### src/rtl/hcsr04_pkg.sv
// hcsr04_pkg: shared types and sensor limits for the HC-SR04 distance filter.
package hcsr04_pkg;
    typedef logic [11:0] dist_mm_t;
    typedef enum logic {FILL, RUN} flt_state_t;
    localparam dist_mm_t SENSOR_MIN_MM = 12'd20;
    localparam dist_mm_t SENSOR_MAX_MM = 12'd4000;
endpackage

### src/rtl/hcsr04_dist_filter_if.sv
// hcsr04_dist_filter_if: sample input and filtered-output bundle of the distance filter.
interface hcsr04_dist_filter_if;
    import hcsr04_pkg::*;
    logic clear;
    logic in_val;
    dist_mm_t in_dist;
    logic avg_val;
    dist_mm_t avg_dist;
    logic ready;
    logic near;
    logic [7:0] reject_cnt;
    modport master(output clear, in_val, in_dist, input avg_val, avg_dist, ready, near, reject_cnt);
    modport slave(input clear, in_val, in_dist, output avg_val, avg_dist, ready, near, reject_cnt);
endinterface

### src/rtl/hcsr04_ring_buf.sv
// hcsr04_ring_buf: sample window storage; rdata is the entry the next write will overwrite.
module hcsr04_ring_buf import hcsr04_pkg::*; #(
    parameter int unsigned DEPTH_LOG2 = 3
) (
    input  logic     clk,
    input  logic     rst,
    input  logic     clear,
    input  logic     we,
    input  dist_mm_t wdata,
    output dist_mm_t rdata
);
    logic [DEPTH_LOG2-1:0] wr_ptr;
    dist_mm_t mem [2**DEPTH_LOG2];

    assign rdata = mem[wr_ptr];

    always_ff @(posedge clk)
        if (we) mem[wr_ptr] <= wdata;

    always_ff @(posedge clk or negedge rst)
        if (!rst) wr_ptr <= '0;
        else if (clear) wr_ptr <= '0;
        else if (we) wr_ptr <= wr_ptr + 1'b1;
endmodule

### src/rtl/hcsr04_dist_filter.sv
// hcsr04_dist_filter: range-gated moving average of HC-SR04 distances with a
// hysteretic proximity flag and a saturating reject counter.
module hcsr04_dist_filter import hcsr04_pkg::*; #(
    parameter int unsigned DEPTH_LOG2 = 3,
    parameter dist_mm_t MIN_MM = SENSOR_MIN_MM,
    parameter dist_mm_t MAX_MM = SENSOR_MAX_MM,
    parameter dist_mm_t NEAR_ON_MM = 12'd300,
    parameter dist_mm_t NEAR_OFF_MM = 12'd350
) (
    input logic clk,
    input logic rst,
    hcsr04_dist_filter_if.slave bus
);
    localparam int unsigned SW = 12 + DEPTH_LOG2;
    localparam logic [0:0] S_FILL = FILL;
    localparam logic [0:0] S_RUN = RUN;

    logic [0:0] state;
    logic [DEPTH_LOG2-1:0] fill_cnt;
    logic s1_val, s1_emit, s2_emit;
    dist_mm_t s1_new, s1_old, rd, avg_dist, avg_new;
    logic [SW-1:0] sum;
    logic avg_val, near;
    logic [7:0] reject_cnt;
    logic in_range, accept, reject;

    assign in_range = bus.in_dist >= MIN_MM && bus.in_dist <= MAX_MM;
    assign accept = bus.in_val && !bus.clear && in_range;
    assign reject = bus.in_val && !bus.clear && !in_range;
    assign avg_new = sum[SW-1:DEPTH_LOG2];

    hcsr04_ring_buf #(.DEPTH_LOG2(DEPTH_LOG2)) u_buf (
        .clk(clk),
        .rst(rst),
        .clear(bus.clear),
        .we(accept),
        .wdata(bus.in_dist),
        .rdata(rd)
    );

    always_ff @(posedge clk or negedge rst)
        if (!rst) begin
            {state, fill_cnt, s1_val, s1_emit, s1_new, s1_old, s2_emit, sum} <= '0;
            {avg_val, avg_dist, near, reject_cnt} <= '0;
        end else if (bus.clear) begin
            {state, fill_cnt, s1_val, s1_emit, s1_new, s1_old, s2_emit, sum} <= '0;
            {avg_val, avg_dist, near, reject_cnt} <= '0;
        end else begin
            s1_val <= accept;
            s1_emit <= accept && (state == S_RUN || fill_cnt == '1);
            if (accept) begin
                s1_new <= bus.in_dist;
                // buffer contents are stale until the first full pass
                s1_old <= state == S_RUN ? rd : '0;
                if (state == S_FILL) fill_cnt <= fill_cnt + 1'b1;
                if (state == S_FILL && fill_cnt == '1) state <= S_RUN;
            end
            if (s1_val) sum <= sum + SW'(s1_new) - SW'(s1_old);
            s2_emit <= s1_emit;
            avg_val <= s2_emit;
            if (s2_emit) begin
                avg_dist <= avg_new;
                near <= near ? avg_new < NEAR_OFF_MM : avg_new <= NEAR_ON_MM;
            end
            if (reject && reject_cnt != 8'hff) reject_cnt <= reject_cnt + 1'b1;
        end

    assign bus.avg_val = avg_val;
    assign bus.avg_dist = avg_dist;
    assign bus.ready = state == S_RUN;
    assign bus.near = near;
    assign bus.reject_cnt = reject_cnt;
endmodule

### src/flat_wrapper.sv
// flat-port wrapper written by rule: the top's interface ports become plain ports
module hcsr04_dist_filter_flat import hcsr04_pkg::*;
#(
    parameter int unsigned DEPTH_LOG2 = 3,
    parameter dist_mm_t MIN_MM = SENSOR_MIN_MM,
    parameter dist_mm_t MAX_MM = SENSOR_MAX_MM,
    parameter dist_mm_t NEAR_ON_MM = 12'd300,
    parameter dist_mm_t NEAR_OFF_MM = 12'd350
)
  (clk, rst, bus_clear, bus_in_val, bus_in_dist, bus_avg_val, bus_avg_dist, bus_ready, bus_near, bus_reject_cnt);
  hcsr04_dist_filter_if bus_i ();
  input logic clk;
  input logic rst;
  input wire logic [$bits(bus_i.clear)-1:0] bus_clear;
  input wire logic [$bits(bus_i.in_val)-1:0] bus_in_val;
  input wire logic [$bits(bus_i.in_dist)-1:0] bus_in_dist;
  output wire logic [$bits(bus_i.avg_val)-1:0] bus_avg_val;
  output wire logic [$bits(bus_i.avg_dist)-1:0] bus_avg_dist;
  output wire logic [$bits(bus_i.ready)-1:0] bus_ready;
  output wire logic [$bits(bus_i.near)-1:0] bus_near;
  output wire logic [$bits(bus_i.reject_cnt)-1:0] bus_reject_cnt;
  assign bus_i.clear = bus_clear;
  assign bus_i.in_val = bus_in_val;
  assign bus_i.in_dist = bus_in_dist;
  assign bus_avg_val = bus_i.avg_val;
  assign bus_avg_dist = bus_i.avg_dist;
  assign bus_ready = bus_i.ready;
  assign bus_near = bus_i.near;
  assign bus_reject_cnt = bus_i.reject_cnt;
  hcsr04_dist_filter #(.DEPTH_LOG2(DEPTH_LOG2), .MIN_MM(MIN_MM), .MAX_MM(MAX_MM), .NEAR_ON_MM(NEAR_ON_MM), .NEAR_OFF_MM(NEAR_OFF_MM)) u_core (.clk(clk), .rst(rst), .bus(bus_i));
endmodule
### config.mk
export PLATFORM = ihp-sg13g2
export DESIGN_NAME = hcsr04_dist_filter_flat
export DESIGN_NICKNAME = d
export VERILOG_FILES = /design/src/rtl/hcsr04_pkg.sv /design/src/rtl/hcsr04_dist_filter_if.sv /design/src/rtl/hcsr04_ring_buf.sv /design/src/rtl/hcsr04_dist_filter.sv /design/src/flat_wrapper.sv
export SDC_FILE = /design/constraint.sdc
export NUM_CORES = 1
export LEC_CHECK = 0
export ABC_AREA = 1
export BUFFER_PORTS_ARGS = -buffer_cell sg13g2_buf_4
export CORE_MARGIN = 35
export CORE_UTILIZATION = 65
export DETAILED_ROUTE_END_ITERATION = 6
export PLACE_DENSITY = 0.83
export SYNTH_ARGS = -nofsm -noshare
export SYNTH_HDL_FRONTEND = slang
export SYNTH_SLANG_ARGS = --single-unit
### constraint.sdc
create_clock -name clk -period 4.1 [get_ports clk]
set_clock_uncertainty 0.1 [all_clocks]
set_input_delay 0.41 -clock clk [delete_from_list [all_inputs] [get_ports clk]]
set_output_delay 0.41 -clock clk [all_outputs]
set_load 0.05 [all_outputs]
### Yosys cells after proc, flatten, opt, wreduce, memory -nomap -nowiden

Memory sizes are Yosys's and may differ from the RTL's.
Cells that the tools add are included.

* $add $sub $neg: 5
* $mul: 0
* divide/modulo/power cells: 0
* $lt $le $gt $ge: 4
* equal/unequal tests: 3
* shift operators: 0
* multiplexer cells: 28
* bitwise gates (word level): 1
* reductions and logical operators: 17

Operators with widths (count)
* two-way mux 12 bit: 7
* two-way mux 15 bit: 2
* two-way mux 8 bit: 2
* adder 15 x 12 -> 15 bit: 1
* two-way mux 3 bit: 5
* subtractor 15 x 12 -> 15 bit: 1
* >= comparator 12 x 5 -> 1 bit, second input constant: 1
* <= comparator 12 bit, second input constant: 1
* <= comparator 12 x 9 -> 1 bit, second input constant: 1
* less-than comparator 12 x 9 -> 1 bit, second input constant: 1
* two-way mux 1 bit: 12
* nonzero test 2 bit: 5
* adder 8 x 1 -> 8 bit, second input constant: 1
* inequality test 8 bit, second input constant: 1
* logical AND 1 bit: 7
* adder 3 x 1 -> 3 bit, second input constant: 2
* AND reduction 2 bit: 2
* equality test 3 bit, second input constant: 1
* logical NOT 1 bit: 2
* inequality test 2 bit, second input constant: 1
* logical OR 1 bit: 1
* NOT 1 bit: 1

* register bits after elaboration: 71
* latch bits: 0
* RAM bits: 96
* bits in read-only memories: 0
* input bits: 16
* output and inout port bits: 23
* word-level logic and storage cells: 72
* memories: 1

Memories
* u_core.u_buf.mem: depth 8, width 12, rd ports 1, clocked after memory_dff 0, wr ports 1, line hcsr04_ring_buf.sv:13 `dist_mm_t mem [2**DEPTH_LOG2];`

### Logic depth before layout (Yosys ltp)

Gate-level depths: netlist (run 1).

* depth in word-level cells: 7
* mapped depth: 27
* mapped depth without buffers: 27

### Modules after synthesis

A second synthesis (run 1) with hierarchy kept.

* cell total of the unflattened synthesis: 1013
* area, all modules: 15141.2 um^2

Modules (own cells, without submodules)
* hcsr04_ring_buf: times used 1, cells each 564, area each 8596.6 um^2, seq. area each 4849.9 um^2
* hcsr04_dist_filter: times used 1, cells each 449, area each 6544.5 um^2, seq. area each 3331.2 um^2

### Least setup slack after synthesis (run 1)

No wires, ideal clock.

* kind: register to register
* start point: register u_core.s1_old[2]
* end point: register u_core.sum[14]
* library setup time: 0.117 ns
* arrival: 1.740 ns
* data required time: 3.883 ns
* slack: 2.142 ns
* cell stages (with the launch flop): 25
* path buffers: 0
* period minus slack after synthesis: 1.958 ns
* path through: dfrbpq_1 xnor2_1 xnor2_1 xor2_1 o21ai_1 nand2_2 nand2_2 nand2_2 nand2_2 nand2_2 nand2_2 nand2_2 nand2_2 nand2_2 nand2_2 nand2_2 nand2_2 nand3_1 nand2_2 nand4_1 nand2_1 nand2_2 nand2_2 nand2_2 nand2_2

* cells in the longest elaborated chain, start to end: 3

Ends and longest elaborated chain
* start, declared: line hcsr04_dist_filter.sv:21 `dist_mm_t s1_new, s1_old, rd, avg_dist, avg_new;`
* start signal, assigned: line hcsr04_dist_filter.sv:54 `s1_old <= state == S_RUN ? rd : '0;`
* subtractor 15 x 12 -> 15 bit: line hcsr04_dist_filter.sv:58 `if (s1_val) sum <= sum + SW'(s1_new) - SW'(s1_old);`
* two-way mux 15 bit: line hcsr04_dist_filter.sv:58
* two-way mux 15 bit: line hcsr04_dist_filter.sv:45 `end else if (bus.clear) begin`
* end signal, assigned: line hcsr04_dist_filter.sv:58
* end, declared: line hcsr04_dist_filter.sv:22 `logic [SW-1:0] sum;`

No other way between the ends. The select of a mux whose other input is x is not followed.
A chain may end at the register's enable or synchronous reset.

### Worst setup path in the final report (run 1)

* start point: register u_core.s1_old[1]
* end point: register u_core.sum[14]

The elaborated chain is that of the path after synthesis.

==> qor.csv, run 1 <==
metric,value,unit
avgSynthCellArea,16.0,um^2
route.metal3.wl,11200,um
placeableCoreArea,21400,um^2
finalPower,5.02,mW
route.detailed.vias_per_inst,5.90,
reg2regPathDepth,25,
routed-via-count,6641,
setup_violations,0,
grt_pass1_wl,42400,um
critical_register_to_register_path_endpoint,u_core.sum[14],
r2r_start,u_core.s1_old[1],
metal4_length,1260,um
power_leakage,368,nW
tritoncts_clock_tree,built,
hold_path_end,u_core.s1_new[6],
max-cap-violations,0,
synthMostInstantiatedCell,o21ai_1,
fill_cells,835,
yosysWarnings,1,
grtUsageTotal,7.38,%
layout-drive-gt1-share,9.60,%
cts_buffers,49,
route.layer.metal2.wl,14200,um
detailedRoute.firstPassIterationCount,4,
max_freq,434,MHz
reg2reg_setup_slack,1.79,ns
cts.htree.levels,5,
setup_slack,1.79,ns
highest_layer,Metal5,
clkSinkCount,167,
synth_top_cells_by_area,"dfrbpq_1 (57%), o21ai_1 (12%), nand2_1 (9.1%)",
setup-tns-final,0,ns
routability_congestion,0.493,
hp-class,input pin to flip-flop,
power_density,288,nW/um^2
die_w,219,um
critPathKind,flip-flop to flip-flop,
clk_transition_reported_paths,0.03,ns
worst-path-max-fanout,4,
synth.largest_area_cell,dfrbpq_1,
final-hold-violation-count,0,
cp.required,4.25,ns
tapCellCount,0,
initial_core_util,67.7,%
die_area,48100,um^2
run_status,finished with violations,
worst_hold_slack,0.121,ns
slew_headroom,80.4,%
port_buffers,38,
violations,fanout limit,
synth.cell_area,14500,um^2
synth.ff_latch_count,167,
route.final.wire_length,26700,um
antenna_found_initial,0,
area_growth,20.5,%
wl_per_cell,23.7,um
placement_rows,38,
gr-total-overflow,0,
fp.dieH,219,um
clk-insertion-delay-late,0.37,ns
num_io_pins,39,
final.min_clock_period,2.31,ns
final-max-slew-violation-count,0,
synth_top_cells_by_count,"o21ai_1 (195), nand2_1 (182), dfrbpq_1 (167), inv_1 (80), nor2_1 (43)",
clockRootBuffer,buf_8,
min_from,bus_in_dist[6],
rsz0062_at_grt,false,
yosysUniqueCellTypes,26,
setup.worst_path.end_class,flip-flop,
startpoint_type,flip-flop,
cts-hold-fix-buffers,0,
post-cts-setup-buffers,0,
timing.critical_path.arrival,2.46,ns
cts.repair.resized,0,
min_path_cells,3,
power.ir.vdd_worst,3610,uV
grt_max_degree,17,
drc_errors,0,
yosys.area.top_type_share,56.5,%
clock_tree.buffer_depth,3,
detailedRoute.firstIterationViolations,456,
detailedPlace.worstSlack,1.67,ns
num_antenna_cells,0,
synth_flop_cell,dfrbpq_1,
place.detailed.hpwl,19800,um
number_of_global_route_vias_before_repair,6543,
synth_cells,907,
max_slew.worst_pin.slew,0.491,ns
fanout_violations,1,
ant_nets,0,
synth-seq-area-share,56.5,%
fin_crit_sh,56.2,%
final_nets,1136,
placed cells by master (no fill, tap or decap), types with 2 or more instances in the layout:
master,instances
a21o_1,4
a21oi_1,18
a22oi_1,41
and3_1,3
buf_1,70
buf_16,16
buf_4,38
buf_8,33
dfrbpq_1,167
inv_1,87
inv_2,2
nand2_1,182
nand2_2,18
nand2b_1,21
nand3_1,24
nand3b_1,3
nand4_1,3
nor2_1,43
nor2b_1,11
nor3_1,15
nor4_1,2
o21ai_1,195
tiehi,96
xnor2_1,22
xor2_1,8
per-layer routing:
| layer | GRT usage, % | vias up |
|---|---|---|
| Metal1 | - | 3489 |
| Metal4 | 0.143 | 2 |
| Metal2 | 18.6 | 2938 |
| Metal5 | 0 | - |
| Metal3 | 11.5 | 212 |
cell type report:
cell class              count  area [um^2]  area share, %
tie cells                  96          697           3.99
inverters                  82          450           2.58
flip-flops and latches    167         8180           46.9
repair buffers            108         1060           6.07
clock buffers              49         1500           8.62
multi-input cells         616         5520           31.6
clock inverters             7         38.1          0.218
critical path: stages, from the launching register on:
cell      delay (ns)
dfrbpq_1        0.21
xnor2_1         0.12
nand2_1         0.09
o21ai_1         0.08
xor2_1          0.16
o21ai_1         0.22
nand2_2         0.08
nand2_2         0.06
nand2_2         0.05
nand2_2         0.05
nand2_2         0.05
nand2_2         0.05
nand2_2         0.05
nand2_2         0.04
nand2_2         0.06
nand2_2         0.05
nand2_2         0.06
nand2_2         0.04
nand3_1         0.10
nand2_2         0.07
nand4_1         0.14
nand2_1         0.08
nand2_2         0.05
nand2_2         0.04
nand2_2         0.05
nand2_2         0.03
stage by stage:
step,util (%),cells,cell area (um^2)
5_1_grt,81.6,1125,17400
6_report,81.6,1125,17400
2_1_floorplan,-,1002,15200
3_5_place_dp,74.4,1069,15900
3_3_place_gp,74.4,1069,15900
4_1_cts,81.6,1125,17400
sequential cells by signal, indices dropped and copies added, names as in the netlist:
signal and count:
u_core.bus.avg_dist 12, u_core.bus.avg_val 1, u_core.bus.near 1, u_core.bus.ready 1
u_core.bus.reject_cnt 8, u_core.fill_cnt 3, u_core.s1_emit 1, u_core.s1_new 12
u_core.s1_old 12, u_core.s1_val 1, u_core.s2_emit 1, u_core.sum 15
u_core.u_buf.mem 96, u_core.u_buf.wr_ptr 3
logic make-up after synthesis:
| kind of cell | count (synthesis) | synth area share, % |
|---|---|---|
| xor gates and xnor gates | 30 | 3.01 |
| muxes | 1 | 0.125 |
| and+or+nand+nor | 325 | 18.0 |
| buffers and inverters | 123 | 5.34 |
| AOI/OAI and AO/OA | 260 | 17.0 |
| other | 1 | 0.0501 |
| DFF | 167 | 56.5 |
worst max-delay path by stage:
stage                           startpoint                     end  depth (start not counted)
after floorplan           u_core.s1_old[2]          u_core.sum[14]                         24
after global placement      bus_in_dist[0]  u_core.u_buf.mem[0][0]                         13
after detailed placement    bus_in_dist[0]  u_core.u_buf.mem[4][9]                         13
after CTS                    u_core.sum[1]          u_core.sum[14]                         25
after global routing         u_core.sum[1]          u_core.sum[14]                         25
final                     u_core.s1_old[1]          u_core.sum[14]                         25
where the power goes:
group | switching, mW | total, mW | internal (mW)
Sequential | 0.0963 | 2.60 | 2.50
Clock | 0.528 | 1.69 | 1.16
Combinational | 0.452 | 0.733 | 0.281
Total | 1.08 | 5.02 | 3.94
Power figures use the tool's default switching activity.
==> run 2, diff against run 1 <==
CORE_UTILIZATION = 54   (was 65)
PLACE_DENSITY = 0.73   (was 0.83)
clock period = 2 ns   (was 4.1 ns; I/O delays follow)
==> run 2 against run 1 <==
  * The run ends with fanout limit, setup timing unresolved
  * Via count is 4.0% higher
  * Critical endpoint unchanged
  * Fmax is 6.9% higher
  * Wire length is 4.3% higher
==> qor.csv, run 2 (same netlist as run 1, synthesis figures left out) <==
metric,value,unit,change
run_status,finished with violations,,
violations,"fanout limit, setup timing",,
critPathSlowestCell,dfrbpq_2,,
pwr-share-comb,17.2,%,+2.6 points
largest_register_ff_count,96,,unchanged
clk-insertion-delay-late,0.37,ns,about the same
clk_transition_reported_paths,0.03,ns,about the same
place.detailed.hpwl,20500,um,+3.9%
cts_buffers,49,,unchanged
final-max-slew-violation-count,0,,unchanged
cp.required,2.15,ns,-2.10 ns
rsz0062_at_grt,true,,
finalPower,10.6,mW,+110%
port_buffers,38,,unchanged
route.detailed.vias_per_inst,5.78,,-2.0%
layout_commonest_cell,o21ai_1,,
gr-total-overflow,0,,unchanged
fin_area,18200,um^2,+4.2%
metal4_length,1100,um,-12%
max-cap-violations,0,,unchanged
route.layer.metal2.wl,15100,um,+6.9%
power_density,584,nW/um^2,+100%
cts.htree.levels,5,,unchanged
switching_share_of_total_power,22.0,%,+0.54 points
slew_headroom,84.9,%,+4.5 points
mostFrequentLayoutCells,"o21ai_1 (195), nand2_1 (176), dfrbpq_1 (164), buf_1 (110), tiehi (96)",,
number_of_global_route_vias_before_repair,6758,,+3.3%
share_clk_of_total_power,32.7,%,-0.9 points
switchingPower,2.33,mW,+120%
route.metal3.wl,11500,um,+2.8%
final.min_clock_period,2.16,ns,-0.148 ns
delay_of_the_slowest_cell_on_the_worst_path,0.20,ns,-0.02 ns
power_leakage,611,nW,+66%
critPathBufInv,0,,unchanged
tapCellCount,0,,unchanged
detailedRoute.firstPassIterationCount,5,,+1
num_io_pins,39,,unchanged
area_growth,25.5,%,
clock_tree.buffer_depth,3,,unchanged
largestRegisters,"u_core.u_buf.mem: 96 flops, u_core.sum: 15 flops",,
worst-path-max-fanout,4,,unchanged
fanout_violations,1,,unchanged
fin_crit_sh,108,%,+52 points
grt_max_degree,17,,unchanged
num_antenna_cells,0,,unchanged
timing.critical_path.arrival,2.31,ns,-0.15 ns
final_nets,1205,,+6.1%
die_w,234,um,+6.6%
grtUsageTotal,6.73,%,-0.65 points
layout-drive-gt1-share,11.1,%,+1.5 points
max_slew.worst_pin.slew,0.378,ns,-0.113 ns
initial_core_util,55.7,%,-12 points
drc_errors,0,,unchanged
fp.dieH,234,um,+6.6%
placedInstanceArea,16200,um^2,+1.6%
setup_violations,5,,+5
routability_congestion,0.459,,-6.9%
tritoncts_clock_tree,built,,
clockRootBuffer,buf_8,,
critPathKind,flip-flop to flip-flop,,
critPathTopFamily,simple AND/OR/NAND/NOR gates,,
antenna_found_initial,0,,unchanged
ant_nets,0,,unchanged
route.final.wire_length,27800,um,+4.3%
setup_slack,-0.158,ns,-1.95 ns
clkSinkCount,167,,unchanged
setup.worst_path.end_class,flip-flop,,
grt_pass1_wl,43700,um,+3.1%
pwr-share-seq,50.1,%,-1.7 points
internal-power,8.28,mW,+110%
detailedRoute.firstIterationViolations,364,,-20%
wl_per_cell,23.3,um,-1.8%
placeableCoreArea,26000,um^2,+22%
power.ir.vdd_worst,14500,uV,+300%
die_area,54600,um^2,+14%
final-hold-violation-count,0,,unchanged
routed-via-count,6904,,+4.0%
path_common_cell,nand2_2,,
largest_register,u_core.u_buf.mem,,
placement_rows,42,,+11%
startpoint_type,flip-flop,,
hp-class,flip-flop to flip-flop,,
max_freq,463,MHz,+6.9%
==> run 2: area by class of cell <==
type | count | area (um^2)
sequential | 167 | 8190
fill | 1209 | 7810
multi-input combinational | 616 | 5540
timing repair buffer | 177 | 1750
clock buffer | 49 | 1500
tie | 96 | 697
inverter | 82 | 450
clock inverter | 7 | 38.1
==> run 2: metrics by stage <==
step / cells / hold WS [ns] / setup TNS, ns / utilization [%] / worst slack (ns)
2_1_floorplan: 1002 / 0.146 / 0 / - / 0.0422
3_3_place_gp: 1097 / 0.175 / 0 / 62.2 / 0.0103
3_5_place_dp: 1097 / 0.179 / -0.104 / 62.2 / -0.0743
4_1_cts: 1195 / 0.184 / -0.0207 / 69.9 / -0.0207
5_1_grt: 1194 / 0.194 / -1.63 / 69.9 / -0.339
6_report: 1194 / 0.179 / -0.599 / 69.9 / -0.158
==> run 2: final timing paths <==
kind / startpoint / end / slack [ns] / cells after the start
max: u_core.s1_old[1] / u_core.sum[14] / -0.16 / 25
min: u_core.s1_emit / u_core.s2_emit / 0.18 / 1
max reg2reg: u_core.s1_old[1] / u_core.sum[14] / -0.16 / 25
min reg2reg: u_core.s1_emit / u_core.s2_emit / 0.18 / 1
max in group asynchronous: rst / u_core.s1_old[8] / 0.99 / 4
min in group asynchronous: rst / u_core.bus.reject_cnt[5] / 0.30 / 2
==> run 2: per-layer routing <==
metal   track usage (%)  up-vias  share of wire, %
Metal3             10.4      205                41
Metal2             17.2     3068                54
Metal4                0        3               4.0
Metal1                -     3628                 -
Metal5                0        -             0.083
==> run 2: power groups by stage <==
stage	combinational, mW	sequential, mW	clock [mW]
5_1_grt	2.03	5.36	3.65
4_1_cts	1.73	5.32	3.50
2_1_floorplan	1.17	5.30	0
6_report	1.83	5.32	3.47
3_5_place_dp	1.51	5.36	0
3_3_place_gp	1.47	5.34	0
==> run 2: timing repair <==
action,4_1_cts,5_1_grt
setup buffers,27,6
cloned,0,0
gates resized for setup,5,9
setup endpoints to repair,2,9
hold buffers,15,0
pin swaps,8,8
hold endpoints to repair,17,0
==> run 3, diff against run 2 <==
--- a/config.mk
+++ b/config.mk
@@ -7,8 +7,9 @@
 export LEC_CHECK = 0
-export ABC_AREA = 1
+export ABC_AREA = 0
 export BUFFER_PORTS_ARGS = -buffer_cell sg13g2_buf_4
 export CORE_MARGIN = 35
-export CORE_UTILIZATION = 54
+export CORE_UTILIZATION = 55
 export DETAILED_ROUTE_END_ITERATION = 6
-export PLACE_DENSITY = 0.73
+export PLACE_DENSITY = 0.74
+export SLEW_MARGIN = 5
 export SYNTH_ARGS = -nofsm -noshare
==> constraint.sdc (replaced) <==
create_clock -name clk -period 2 [get_ports clk]
set_clock_uncertainty 0.1 [all_clocks]
set_input_delay 0.1 -clock clk [delete_from_list [all_inputs] [get_ports clk]]
set_output_delay 0.1 -clock clk [all_outputs]
set_load 0.05 [all_outputs]
==> run 3 against run 2 <==
  * Largest power group unchanged
  * Area after synthesis is 12% higher
  * Worst hold slack worse by 0.019 ns
  * Critical path type unchanged
  * Largest cell class unchanged
  * First-iteration DRC count is 6.9% lower
  * Synthesized cell count is 8.4% lower
  * Cell count is 3.4% lower
  * Core utilization is 0.37 points higher
  * Clock power hardly changed
  * The flow still finishes with violations (fanout limit, setup timing)
  * Worst setup slack worse by 0.26 ns
==> qor.csv, run 3 <==
metric,value,unit,change
layout_commonest_cell,buf_1,,
final_core_utilization,70.3,%,+0.37 points
clock_tree.buffer_depth,3,,unchanged
final.min_clock_period,2.41,ns,+0.256 ns
routability_congestion,0.475,,+3.5%
fp.dieH,241,um,+3.3%
grt_max_degree,17,,unchanged
synth-seq-area-share,50.6,%,-5.9 points
area_growth,23.9,%,
grtUsageTotal,6.62,%,-0.11 points
final-max-slew-violation-count,0,,unchanged
tritoncts_clock_tree,built,,
max-cap-violations,0,,unchanged
metal4_length,1070,um,-3.3%
fin_area,20000,um^2,+10%
yosys.area.top_type_share,50.6,%,-5.9 points
synth.cell_area,16200,um^2,+12%
antenna_found_initial,0,,unchanged
worst_hold_slack,0.160,ns,-0.0191 ns
yosysWarnings,1,,unchanged
wl_per_cell,25.0,um,+7.4%
layout-drive-gt1-share,12.1,%,+1.1 points
startpoint_type,flip-flop,,
critPathKind,flip-flop to flip-flop,,
mostFrequentLayoutCells,"buf_1 (171), dfrbpq_1 (163), mux2_1 (117), tiehi (96), nand2_1 (90)",,
clockRootBuffer,buf_8,,
detailedRoute.firstPassIterationCount,4,,-1
setup.worst_path.end_class,flip-flop,,
synth_flop_cell,dfrbpq_1,,
clk-insertion-delay-late,0.38,ns,about the same
place.detailed.hpwl,20400,um,-0.40%
synth_cells,831,,-8.4%
multiInputGateArea,7130,um^2,+29%
placeableCoreArea,28500,um^2,+9.7%
initial_core_util,56.7,%,+1.0 points
drc_errors,0,,unchanged
final-hold-violation-count,0,,unchanged
synth.largest_area_cell,dfrbpq_1,,
cp.required,2.17,ns,+0.02 ns
fanout_violations,1,,unchanged
detailedRoute.firstIterationViolations,339,,-6.9%
timing.critical_path.arrival,2.58,ns,+0.27 ns
run_status,finished with violations,,
detailedPlace.worstSlack,-0.357,ns,-0.283 ns
cts_buffers,49,,unchanged
placedInstanceArea,17800,um^2,+10%
fill_cells,1223,,+1.2%
port_buffers,38,,unchanged
fin_crit_sh,121,%,+13 points
grt_pass1_wl,45600,um,+4.4%
r2r_start,u_core.s1_new[1],,
num_antenna_cells,0,,unchanged
startpoint,u_core.s1_new[1],,
synthMostInstantiatedCell,dfrbpq_1,,
final_nets,1164,,-3.4%
setup_slack,-0.414,ns,-0.256 ns
placement_rows,44,,+4.8%
ant_nets,0,,unchanged
power_density,507,nW/um^2,-13%
rsz0062_at_grt,true,,
synth.ff_latch_count,167,,unchanged
gr-total-overflow,0,,unchanged
route.detailed.vias_per_inst,5.84,,+1.0%
die_w,241,um,+3.3%
cts.htree.levels,5,,unchanged
clk_transition_reported_paths,0.03,ns,about the same
synth_top_cells_by_area,"dfrbpq_1 (51%), mux2_1 (13%), mux4_1 (5.7%)",,
max_freq,414,MHz,-11%
route.layer.metal2.wl,16000,um,+5.6%
power_leakage,683,nW,+12%
largest_register,u_core.u_buf.mem,,
tapCellCount,0,,unchanged
yosysUniqueCellTypes,38,,+46%
avgSynthCellArea,19.5,um^2,+22%
min_from,u_core.s1_emit,,
power.ir.vdd_worst,6040,uV,-58%
num_io_pins,39,,unchanged
number_of_global_route_vias_before_repair,6896,,+2.0%
violations,"fanout limit, setup timing",,
worst-path-max-fanout,4,,unchanged
placed_cells,1041,,-5.1%
max_slew.worst_pin.slew,0.318,ns,-0.0597 ns
finalNonFillerCells,1154,,-3.4%
hp-class,flip-flop to flip-flop,,
die_area,58300,um^2,+6.7%
routed-via-count,6741,,-2.4%
clkSinkCount,167,,unchanged
slew_headroom,87.3,%,+2.4 points
route.final.wire_length,28900,um,+3.8%
largestRegisters,"u_core.u_buf.mem: 96 flops, u_core.sum: 15 flops",,
synth_top_cells_by_count,"dfrbpq_1 (167), mux2_1 (117), nand2_1 (91), nor2_1 (65), buf_1 (57)",,
largest_register_ff_count,96,,unchanged
layout.area.seq,8190,um^2,about the same
route.metal3.wl,11800,um,+2.2%
setup_violations,8,,+3
[run 3: cell count changes in the layout (fill, tap and decap cells not counted), moves of 12 or more]
cell,previous run,this run
o21ai_1,195,31
mux2_1,1,117
nand2_1,176,90
buf_1,110,171
inv_1,87,32
a22oi_1,41,16
a21oi_1,18,42
mux4_1,0,24
nand2_2,24,1
nor2_1,42,59
xnor2_1,22,36
and2_1,0,12
nand3_1,24,12
[run 3: timing repair]
action                                  CTS  global route
pin swaps                                15            30
endpoints found under the hold margin    76             0
endpoints found under the setup margin    7            21
setup buffers                            50            12
hold buffers                             16             0
resized for setup                        10            18
[run 3: path summary, 6_finish.rpt]
kind                                            to  slack, ns  cells past startpoint
max reg2reg                         u_core.sum[13]      -0.41                     16
max                                 u_core.sum[13]      -0.41                     16
min                                 u_core.s2_emit       0.16                      1
min in group asynchronous  u_core.bus.avg_dist[11]       0.19                      2
min reg2reg                         u_core.s2_emit       0.16                      1
max in group asynchronous   u_core.u_buf.wr_ptr[1]       0.99                      5
[run 3: cell type report]
class                   instances  area share, %
inverters                      26          0.715
repair buffers                249           11.6
clock inverters                 7          0.190
flip-flops and latches        167           40.9
tie cells                      96           3.48
clock buffers                  50           7.54
multi-input cells             559           35.6
[run 3: power breakdown]
group / internal, mW / switching [mW]
combinational: 0.826 / 0.631
clock: 2.39 / 1.10
sequential: 5.05 / 0.161
total: 8.27 / 1.90
[run 3: per-stage QoR]
stage	total power [mW]	TNS [ns]
after floorplan	6.26	-1.01
after CTS	10.1	-2.01
after global routing	10.5	-4.07
after detailed placement	6.54	-1.69
final	10.2	-2.29
after global placement	6.51	-1.28
[run 3: routing by layer]
layer,GRT usage [%],share of wire (%)
Metal2,17.0,55
Metal3,9.92,41
Metal4,0.287,3.7
Metal5,0,0.045
[run 3: critical path, cell delays in order (launching register included)]
cell and delay (ns):
dfrbpq_2 0.19, xnor2_1 0.11, buf_1 0.08, xnor2_1 0.13, a21oi_2 0.10, o21ai_1 0.11
a221oi_1 0.20, a221oi_1 0.12, buf_2 0.12, o21ai_1 0.14, buf_1 0.11, nand4_1 0.14
a221oi_1 0.16, a221oi_1 0.07, buf_2 0.12, mux2_1 0.14, mux2_1 0.15
[run 3: cell families (layout without fill, tap and decap cells)]
group	count (synthesis)	count (layout)	synth area share, %
other	1	96	0.0449
AND/OR/NAND/NOR	256	256	13.1
buffers and inverters	104	332	5.79
AO/OA/AOI/OAI	105	105	6.48
XOR/XNOR	55	55	4.94
multiplexers	143	143	19.0
flip-flops	167	167	50.6
